## config.mk

```make
export PLATFORM = ihp-sg13g2
export DESIGN_NAME = seq_divider
export DESIGN_NICKNAME = d
export VERILOG_FILES = /design/src/rtl/seq_divider_pkg.sv /design/src/rtl/seq_divider_ripple_adder.sv /design/src/rtl/seq_divider.sv
export SDC_FILE = /design/constraint.sdc
export NUM_CORES = 1
export LEC_CHECK = 0
export ABC_AREA = 1
export BUFFER_PORTS_ARGS = -buffer_cell sg13g2_buf_1
export CORE_ASPECT_RATIO = 1.75
export CORE_UTILIZATION = 35
export CTS_BUF_LIST = sg13g2_buf_4 sg13g2_buf_8 sg13g2_buf_16
export DETAILED_ROUTE_END_ITERATION = 16
export GPL_ROUTABILITY_DRIVEN = 0
export SETUP_SLACK_MARGIN = 0.3
export SKIP_CTS_REPAIR_TIMING = 1
export SLEW_MARGIN = 20
export SYNTH_ARGS = -nofsm -noshare
export SYNTH_HDL_FRONTEND = slang
export SYNTH_SLANG_ARGS = --single-unit
```

## constraint.sdc

```tcl
create_clock -name clk -period 2 [get_ports clk]
set_clock_uncertainty 0.15 [all_clocks]
set_input_delay 0.3 -clock clk [delete_from_list [all_inputs] [get_ports clk]]
set_output_delay 0.3 -clock clk [all_outputs]
set_load 0.05 [all_outputs]
```

## src/rtl/seq_divider_pkg.sv

```systemverilog
// Shared arithmetic-sequencer definitions: FSM state encoding common to the
// sequential multiplier and divider, plus the iteration-counter width helper.
package seq_arith_defs;

    // Controller states (same encoding as the shift-add multiplier FSM)
    localparam logic [1:0] ST_IDLE = 2'd0;
    localparam logic [1:0] ST_RUN  = 2'd1;
    localparam logic [1:0] ST_DONE = 2'd2;

    // Iteration counter width: enough to count 0 .. n-1
    function automatic int cnt_width(input int n);
        return (n < 2) ? 1 : $clog2(n);
    endfunction

endpackage

```

## src/rtl/seq_divider_ripple_adder.sv

```systemverilog
// Ripple-carry adder built from a chain of Full_Adder cells. The divider uses
// it in subtract mode (inverted B, c_in = 1) for the trial subtraction.

// Single-bit full adder cell
module Full_Adder (
    input  logic a,
    input  logic b,
    input  logic cin,
    output logic s,
    output logic cout
);
    assign s    = a ^ b ^ cin;
    assign cout = (a & b) | (cin & (a ^ b));
endmodule

// N-bit ripple adder: carry propagates LSB to MSB through the cell array
module ripple_adder #(
    parameter int N = 8
) (
    input  logic [N-1:0] a,
    input  logic [N-1:0] b,
    input  logic         c_in,
    output logic [N-1:0] sum,
    output logic         c_out
);
    logic [N:0] carry;

    assign carry[0] = c_in;

    for (genvar g = 0; g < N; g++) begin : g_fa
        Full_Adder u_fa (
            .a    (a[g]),
            .b    (b[g]),
            .cin  (carry[g]),
            .s    (sum[g]),
            .cout (carry[g+1])
        );
    end

    assign c_out = carry[N];
endmodule

```

## src/rtl/seq_divider.sv

```systemverilog
// Iterative unsigned restoring divider, one quotient bit per clock.
// start/busy/done handshake matches the sequential multiplier: an accepted
// start is followed by N RUN cycles and a single DONE cycle, after which the
// block returns to IDLE. Results are registered and held until the next
// completion. A zero divisor takes the normal path; the algorithm then yields
// an all-ones quotient and remainder == dividend, and div_by_zero is flagged.
module seq_divider
    import seq_arith_defs::*;
#(
    parameter int N = 8
) (
    input  logic         clk,
    input  logic         rst,
    input  logic         start,
    input  logic [N-1:0] dividend,
    input  logic [N-1:0] divisor,
    output logic         busy,
    output logic         done,
    output logic [N-1:0] quotient,
    output logic [N-1:0] remainder,
    output logic         div_by_zero
);
    localparam int            CW   = cnt_width(N);
    localparam logic [CW-1:0] LAST = CW'(N - 1);

    logic [1:0]    state;
    logic [CW-1:0] cnt;
    logic [N-1:0]  r_q;     // partial remainder
    logic [N-1:0]  q_q;     // dividend shifting out / quotient shifting in
    logic [N-1:0]  d_q;     // captured divisor
    logic          dbz_r;   // captured divisor == 0

    logic [N:0]    p;       // shifted partial remainder {R, next dividend bit}
    logic [N:0]    neg_d;   // one's complement of zero-extended divisor
    logic [N:0]    diff;
    logic          c;       // no borrow: P >= D
    logic [N-1:0]  r_nxt;
    logic [N-1:0]  q_nxt;
    logic          unused_diff_msb;

    assign p     = {r_q, q_q[N-1]};
    assign neg_d = ~{1'b0, d_q};

    // Trial subtraction P - D as P + ~D + 1
    ripple_adder #(.N(N + 1)) u_sub (
        .a     (p),
        .b     (neg_d),
        .c_in  (1'b1),
        .sum   (diff),
        .c_out (c)
    );

    // R < D holds after every step, so the new remainder always fits N bits
    assign unused_diff_msb = diff[N];
    assign r_nxt = c ? diff[N-1:0] : p[N-1:0];
    assign q_nxt = {q_q[N-2:0], c};

    assign busy = (state == ST_RUN);
    assign done = (state == ST_DONE);

    // Controller: IDLE -> RUN (N steps) -> DONE (one cycle) -> IDLE
    always_ff @(posedge clk or posedge rst) begin
        if (rst) begin
            state <= ST_IDLE;
            cnt   <= '0;
        end else begin
            case (state)
                ST_IDLE: begin
                    if (start) begin
                        state <= ST_RUN;
                        cnt   <= '0;
                    end
                end
                ST_RUN: begin
                    if (cnt == LAST) begin
                        state <= ST_DONE;
                        cnt   <= '0;
                    end else begin
                        cnt <= cnt + 1'b1;
                    end
                end
                ST_DONE: state <= ST_IDLE;
                default: begin
                    state <= ST_IDLE;
                    cnt   <= '0;
                end
            endcase
        end
    end

    // Working registers: capture operands on accepted start, then step
    always_ff @(posedge clk or posedge rst) begin
        if (rst) begin
            r_q   <= '0;
            q_q   <= '0;
            d_q   <= '0;
            dbz_r <= 1'b0;
        end else if (state == ST_IDLE) begin
            if (start) begin
                r_q   <= '0;
                q_q   <= dividend;
                d_q   <= divisor;
                dbz_r <= (divisor == '0);
            end
        end else if (state == ST_RUN) begin
            r_q <= r_nxt;
            q_q <= q_nxt;
        end
    end

    // Result registers: update only on the final step, hold otherwise
    always_ff @(posedge clk or posedge rst) begin
        if (rst) begin
            quotient    <= '0;
            remainder   <= '0;
            div_by_zero <= 1'b0;
        end else if (state == ST_RUN && cnt == LAST) begin
            quotient    <= q_nxt;
            remainder   <= r_nxt;
            div_by_zero <= dbz_r;
        end
    end

endmodule

```

==> run metrics, run 1 <==
status complete, no violations; Num CTS Buffers 9; DRT antenna net count 0; Unique masters post-synth 21; RSZ-0062 raised after global routing no; worst path arrival time 1510 ps; Bufs and invs on worst path 3; setup tns final 0 ps; DP HPWL 6040 um; Syn Nets 284; list of most frequent post-synthesis cells nand2_1 (62), dfrbpq_1 (47), nor2_1 (22), inv_1 (21), o21ai_1 (20); # port buffers 37; fin worst setup slack 393 ps; critical path's slowest cell dfrbpq_2; maxcap violations 0; first-pass detailed-route iteration total 4; DP Worst Slack ~220 ps; via/cell ratio 5.63; Final nets 353; Max Fanout on Critical Path 8; leakage 431 nW; TritonCTS clock tree built; Antenna Cells 0; total congestion overflow 0; Longest Clk Path Bufs 2; crit-path most repeated cell nand2_2; main combinational cell family by area after synthesis simple AND/OR/NAND/NOR gates; Hold Path Class register to register; Tapcells 0; die span in x 118 um; Final setup viols 0; leading area contributor after synthesis dfrbpq_1; root buffer cell buf_8; Final min period 1610 ps; max-fanout violation count 0; Clk pin slew, worst setup/hold paths 30 ps; Routed WL per cell ~23 um; Vias 1876; vias in the first global route between 1500 and 2000; top-count cell post-synth nand2_1; Syn Inst Count 265; Tot GR Track Use 5.34%; Worst-Margin Slew between 200 and 300 ps; Synth top area share 54.9%; syn avg cell area roughly 16 sq um; Max VDD drop 5.75 mV; initial antenna violation count 0; fraction of layout instances using a drive strength above 1 10.8%; Compound-Gate Fraction of Synth Area 8.48%; Slowest Stage Delay on Critical Path about 190 ps; core area 11500 sq um; Cell Chain, Critical Path inv_2, nor2_2, o21ai_1, nand2_1, nand2_2, nand2_2, nand2_2, nand2_2, nand2_2, nand2_2, nand2_2, nand2_2, nand2_2, nand2_2, nand2_2, buf_8, inv_4, nand2b_2, nand3_1, nand2_1; Die ar. 21200 sq um; post-synthesis xor/xnor area fraction 3.81%; synth top area cells dfrbpq_1 (55%), nand2_1 (11%), o21ai_1 (4.3%); fmax 0.622 GHz; first-pass GRT wire length 12000 um; Power Density 923 nW/um^2; TritonCTS Sinks 47; CP Launch Type register; DR iter-0 viols 101; WL final 7620 um; WP data required 1900 ps; Starting Density 36.5%; area grow syn2layout 16.3%; Yosys reg bits 47; Die Height 180 um; largest net degree at the start of global routing 9; ys flop type dfrbpq_1; Cell Area, Synth 4190 sq um; Fillers roughly 730; drt drc 0; Slew headroom 89.2%; yosys warns 1; CP endpoint kind register; cell family with most CP delay simple AND/OR/NAND/NOR gates; Seq/Total Area, Yosys 54.9%; # IOs 38; Clk Latency, worst-skew pair 170 ps; Final Cycle Share 80.3%; Max Slew Vio Count 0; mux cell area share after synthesis 1.73%; htree depth 3; Final Hold Fails 0; Setup CP Type register to register; Simple-Gate Fraction of Synth Area between 20% and 30%; Std-Cell Rows 37; utilization after layout 42.5%
## registers in the layout (all words and copies together) (netlist names), 2 cells and up
signal     count
q_q            8
d_q            8
quotient       8
remainder      8
cnt            3
state          2
r_q            8
## final timing paths
path	endpoint	startpoint	slack [ps]	depth (start not counted)
worst max-delay path	r_q[2]$_DFFE_PP0P_	d_q[0]$_DFFE_PP0P_	390	20
min in group asynchronous	r_q[1]$_DFFE_PP0P_	rst	360	2
worst max register to register	r_q[2]$_DFFE_PP0P_	d_q[0]$_DFFE_PP0P_	390	20
worst min-delay path	div_by_zero$_DFFE_PP0P_	div_by_zero$_DFFE_PP0P_	140	2
worst min register to register	div_by_zero$_DFFE_PP0P_	div_by_zero$_DFFE_PP0P_	140	2
max in group asynchronous	r_q[6]$_DFFE_PP0P_	rst	950	4
## metrics by stage
stage               hold WS (ps)  area [sq um]  power (mW)  std cells
finish                       139          4880        4.50        333
global route                 153          4880        4.78        333
CTS                          139          4790        4.42        326
detailed placement           130          4570        3.85        316
global placement             128          4570        3.81        316
floorplan                    121          4190        3.43        265
## logic make-up (layout without fill, tap and decap cells)
kind of cell	after synthesis	after routing
mux	4	4
xor+xnor	11	11
flops	47	47
compound gates	39	39
buf+inv	32	100
simple gates	132	132
## worst register-to-register path, stage by stage (launching register included)
cell and delay (ps):
dfrbpq_2 190, inv_2 40, nor2_2 70, o21ai_1 90
nand2_1 60, nand2_2 60, nand2_2 40, nand2_2 60
nand2_2 40, nand2_2 60, nand2_2 40, nand2_2 50
nand2_2 40, nand2_2 50, nand2_2 50, nand2_2 80
buf_8 100, inv_4 60, nand2b_2 50, nand3_1 50
nand2_1 60
## power by group
part | total (mW) | internal (mW) | switching [mW]
clock network | 0.552 | 0.332 | 0.220
logic | 1.85 | 0.690 | 1.16
registers | 2.10 | 1.92 | 0.178
total | 4.50 | 2.94 | 1.55
## final cells by class
cell class	count	area (sq um)	share of cell area, %
Clock buffer	9	212	4.35
Clock inverter	1	5.44	0.112
Inverter	24	140	2.87
Multi-Input combinational cell	186	1700	34.8
Sequential cell	47	2310	47.3
Timing Repair Buffer	66	512	10.5
## metal layers
| metal | wire (um) | vias to the layer above | share of wire [%] | track usage [%] |
|---|---|---|---|---|
| Metal1 | - | 1026 | - | - |
| Metal2 | 4500 | 806 | 59 | 15.6 |
| Metal3 | 2760 | 44 | 36 | 6.91 |
| Metal4 | 362 | 0 | 4.8 | 0.137 |
| Metal5 | 0 | - | 0 | 0 |
## cells in the final DEF (no fill, tap or decap)
cell and count:
inv_4 1, nand2b_1 9, nand3_1 18, nor2b_1 3, nand2_1 60, nand2_2 11, a21oi_1 18, buf_8 11
inv_1 22, nand2b_2 6, xor2_1 1, nor2_2 2, dfrbpq_1 44, inv_2 2, nor2_1 21, mux2_1 4
a22oi_1 1, o21ai_1 20, xnor2_1 10, nor4_1 2, dfrbpq_2 3, buf_1 64
No activity file was read; power rests on OpenSTA's default activity.
==> run 2, diff against run 1 <==
==> constraint.sdc (replaced) <==
create_clock -name clk -period 1.6 [get_ports clk]
set_clock_uncertainty 0.15 [all_clocks]
set_input_delay 0.24 -clock clk [delete_from_list [all_inputs] [get_ports clk]]
set_output_delay 0.24 -clock clk [all_outputs]
set_load 0.05 [all_outputs]
==> run 2 against run 1 <==
  * Sequential power grew 25%
  * Combinational power grew 29%
  * Hold slack lost 42 ps
  * Core utilization grew 1.1 points
  * Register-to-register slack lost 380 ps
  * Non-clock buffer count grew 14
  * Clock power grew 33%
  * Flip-flop and latch count is the same
  * Power grew 28%
  * Highest routed layer unchanged
  * Critical endpoint is now r_q[6]$_DFFE_PP0P_
==> run metrics, run 2 (synthesis gave the netlist of run 1 again) <==
largest net degree at the start of global routing 9; TritonCTS Sinks 47; Fillers 733; via/cell ratio 5.47; DR iter-0 viols 98; TritonCTS clock tree built; commonest non-fill, non-tap cell in the layout buf_1; hold path cells 3; Die Height between 150 and 200 um; Tot GR Track Use 5.61%; vias in the first global route 1932; core area 11500 sq um; Vias 1932; WP data required 1510 ps; Num CTS Buffers 9; first-pass GRT wire length 12400 um; FF-to-FF End r_q[6]$_DFFE_PP0P_; Antenna Cells 0; htree depth 3; Die ar. between 20000 and 25000 sq um; crit path from d_q[0]$_DFFE_PP0P_; Routed WL per cell 23.0 um; Hold Path Class input port to register; fin cells between 300 and 400; Max Fanout on Critical Path 8; fin area 5000 sq um; Final setup viols 0; DP Worst Slack -33.4 ps; total congestion overflow 0; DRT antenna net count 0; RSZ-0062 raised after global routing yes; CP Launch Type register; Final Power about 5.7 mW; Cell Area, Placed 4660 sq um; Cell Chain, Critical Path inv_2, nor2_2, o21ai_1, nand2_1, nand2_2, nand2_2, nand2_2, nand2_2, nand2_2, nand2_2, nand2_2, nand2_2, nand2_2, nand2_2, nand2_2, buf_2, nand2_2, nand3_1, nand2_1; Power Density 1150 nW/um^2; Final Hold Fails 0; first-pass detailed-route iteration total 4; hold_ws 96.4 ps; WL final 8120 um; leakage 424 nW; Clk pin slew, worst setup/hold paths around 30 ps; DP HPWL 6380 um; fin worst setup slack 8.33 ps; crit-path most repeated cell nand2_2; status complete, no violations; fraction of layout instances using a drive strength above 1 11.9%; Slew headroom 89.3%; Clk Latency, worst-skew pair 180 ps; Worst-Margin Slew 269 ps; root buffer cell buf_8; die span in x 118 um; Inst Count DP approximately 330; Std-Cell Rows 37; Reg2Reg Depth 19; CP endpoint r_q[6]$_DFFE_PP0P_; Bufs and invs on worst path 2; Setup CP Type register to register; Final Cycle Share between 90% and 100%; Max VDD drop approximately 22 mV; setup tns final 0 ps; most frequent cells in the layout buf_1 (75), nand2_1 (57), dfrbpq_1 (46), inv_1 (27); CP endpoint kind register; critical path's slowest cell dfrbpq_2; # port buffers 37; Starting Density a little over a third; Tapcells 0; maxcap violations 0; cell family with most CP delay simple AND/OR/NAND/NOR gates; cell count along the critical path 19; RR Startpoint d_q[0]$_DFFE_PP0P_; max-fanout violation count 0; Longest Clk Path Bufs 2; drt drc 0; worst path arrival time 1500 ps; area grow syn2layout 19.3%; fmax 0.628 GHz; internal reg-to-reg setup slack about 8.3 ps; Final nets roughly 370; Final min period 1590 ps; utilization after layout 43.5%; # IOs 38; Slowest Stage Delay on Critical Path between 150 and 200 ps; initial antenna violation count 0; Max Slew Vio Count 0
run 2: layer usage:
| metal | part of all wire, % | routed length (um) | vias to the layer above | track usage [%] |
|---|---|---|---|---|
| Metal1 | - | - | 1058 | - |
| Metal2 | 60 | 4890 | 840 | 16.3 |
| Metal3 | 36 | 2880 | 34 | 7.03 |
| Metal4 | 4.3 | 347 | 0 | 0.435 |
| Metal5 | 0 | 0 | - | 0 |
run 2: worst min path at each step:
stage               slack (ps)                        to                startpoint
CTS                         90        d_q[3]$_DFFE_PP0P_                divisor[3]
detailed placement         130  remainder[6]$_DFFE_PP0P_  remainder[6]$_DFFE_PP0P_
finish                     100        d_q[3]$_DFFE_PP0P_                divisor[3]
global route                90        d_q[3]$_DFFE_PP0P_                divisor[3]
global placement           130   quotient[5]$_DFFE_PP0P_   quotient[5]$_DFFE_PP0P_
floorplan                  120        r_q[7]$_DFFE_PP0P_        r_q[7]$_DFFE_PP0P_
run 2: cell type report:
class / count / area (sq um) / share of cell area, %
clock inverter: 7 / 38.1 / 0.762
inverter: 24 / 142 / 2.83
clock buffer: 9 / 212 / 4.25
timing repair buffer: 80 / 590 / 11.8
multi-input combinational: 186 / 1710 / 34.3
sequential: 47 / 2300 / 46.1
run 2: power breakdown:
group	internal [mW]	switching, mW
clock	0.427	0.305
combinational	0.894	1.50
sequential	2.40	0.221
run 2: worst reg2reg max path, stage by stage (launching register included):
cell and delay, ps:
dfrbpq_2 190, inv_2 40, nor2_2 60, o21ai_1 90
nand2_1 60, nand2_2 60, nand2_2 40, nand2_2 60
nand2_2 40, nand2_2 50, nand2_2 40, nand2_2 50
nand2_2 40, nand2_2 50, nand2_2 40, nand2_2 120
buf_2 130, nand2_2 30, nand3_1 70, nand2_1 50
==> run 3, diff against run 2 <==
--- a/config.mk
+++ b/config.mk
@@ -12,6 +12,7 @@
 export CTS_BUF_LIST = sg13g2_buf_4 sg13g2_buf_8 sg13g2_buf_16
 export DETAILED_ROUTE_END_ITERATION = 16
 export GPL_ROUTABILITY_DRIVEN = 0
+export REMOVE_ABC_BUFFERS = 1
 export SETUP_SLACK_MARGIN = 0.3
 export SKIP_CTS_REPAIR_TIMING = 1
 export SLEW_MARGIN = 20
==> run 3 against run 2 <==
  * The run now ends with negative setup slack unresolved
  * Routed wire length is 5.4% lower
  * Register-to-register slack worse by 70 ps
  * Count of clock-buffer cells in the layout stayed put
  * Combinational power is 8% higher
  * First-iteration DRC count is 17% lower
  * Power is 2.6% higher
  * Final cell count is 0.28% lower
  * Core utilization is 0.55 points higher
==> run metrics, run 3 (synthesis gave the netlist of run 1 again) <==
root buffer cell buf_8; fraction of layout instances using a drive strength above 1 between 10% and 20%; Max VDD drop 6.52 mV; Starting Density 36.5%; Hold Path Class input port to register; Bufs and invs on worst path 2; vias in the first global route between 1500 and 2000; first-pass GRT wire length 11700 um; Max Fanout on Critical Path 5; core area around 11000 sq um; Routed WL per cell about 22 um; Num CTS Buffers 9; # IOs 38; status finished, violations left; Slowest Stage Delay on Critical Path 180 ps; Die Height around 180 um; Die ar. 21200 sq um; WL final 7680 um; RSZ-0062 raised after global routing yes; largest net degree at the start of global routing 9; GR peak layer Metal2; Tapcells 0; Clk pin slew, worst setup/hold paths ~30 ps; CP endpoint kind register; most frequent cells in the layout buf_1 (75), nand2_1 (58), dfrbpq_1 (45), inv_1 (22), o21ai_1 (20); grt Metal4 use 0%; total congestion overflow 0; Longest Clk Path Bufs 2; DRT antenna net count 0; Slew headroom 87.8%; Worst-Margin Slew roughly 310 ps; Final Cycle Share 104%; area grow syn2layout 20.8%; Setup CP Type register to register; via/cell ratio 5.41; first-pass detailed-route iteration total 4; Std-Cell Rows 37; TritonCTS Sinks 47; Final Hold Fails 0; Power Density 1160 nW/um^2; WP data required ~1500 ps; crit-path most repeated cell nand2_2; Antenna Cells 0; Final setup viols 17; Cell Area, Placed 4670 sq um; Final Power 5.89 mW; fmax 0.603 GHz; setup tns final -402 ps; fin area 5060 sq um; TritonCTS clock tree built; Max Slew Vio Count 0; Cell Chain, Critical Path inv_2, nor2_2, o21ai_1, nand2_1, nand2_2, nand2_2, nand2_2, nand2_2, nand2_2, nand2_2, nand2_2, nand2_2, nand2_2, nand2_2, nand2_2, buf_1, o21ai_1, nand3_1, nand2_1; Metal3 usage under 10%; maxcap violations 0; initial antenna violation count 0; worst path arrival time around 1600 ps; Metal2 global-route usage 14.2%; htree depth 3; Final min period 1660 ps; die span in x 118 um; commonest non-fill, non-tap cell in the layout buf_1; DP HPWL approximately 5900 um; DR iter-0 viols 81; critical path's slowest cell dfrbpq_1; fin worst setup slack -57.9 ps; CP Launch Type register; cell family with most CP delay simple AND/OR/NAND/NOR gates; Tot GR Track Use 5.07%; leakage between 400 and 500 nW; max-fanout violation count 0; drt drc 0; # port buffers 37; Vias approximately 1900; Clk Latency, worst-skew pair about 170 ps; Final nets 372; failing checks negative setup slack
==> run 3: cell type report <==
cell class / count / area, sq um
Fill cell: 729 / 6420
Sequential cell: 47 / 2310
Multi-Input combinational cell: 186 / 1710
Timing Repair Buffer: 85 / 679
Clock buffer: 9 / 212
Inverter: 24 / 147
Clock inverter: 1 / 5.44
==> run 3: path summary, 6_finish.rpt <==
check | start | to | depth (start not counted) | slack (ps)
min reg2reg | quotient[2]$_DFFE_PP0P_ | quotient[2]$_DFFE_PP0P_ | 2 | 130
max | d_q[1]$_DFFE_PP0P_ | remainder[3]$_DFFE_PP0P_ | 19 | -60
max in group asynchronous | rst | d_q[5]$_DFFE_PP0P_ | 4 | 670
min | divisor[1] | d_q[1]$_DFFE_PP0P_ | 3 | 90
max reg2reg | d_q[1]$_DFFE_PP0P_ | remainder[3]$_DFFE_PP0P_ | 19 | -60
min in group asynchronous | rst | div_by_zero$_DFFE_PP0P_ | 2 | 220
==> run 3: worst min-delay path, stage by stage <==
cell and delay, ps:
buf_1 60, nand2_1 40, o21ai_1 40
==> run 3: per-stage QoR <==
stage	setup WS, ps	instances	utilization [%]	hold WS [ps]
2_1_floorplan	-493	257	-	121
3_3_place_gp	-6.16	331	40.7	125
3_5_place_dp	-74.9	331	40.7	129
4_1_cts	-86.3	341	42.6	82.4
5_1_grt	-159	352	44.1	91.2
6_report	-57.9	352	44.1	93.0
==> run 3: power breakdown <==
| part | switching, mW | internal, mW |
|---|---|---|
| combinational | 1.54 | 1.05 |
| sequential | 0.206 | 2.40 |
| clock | 0.284 | 0.415 |
==> run 3: metal layers <==
metal   vias up  routed length (um)
Metal4        0                  65
Metal5        -                   0
Metal2      836                4680
Metal3       16                2940
Metal1     1053                   -
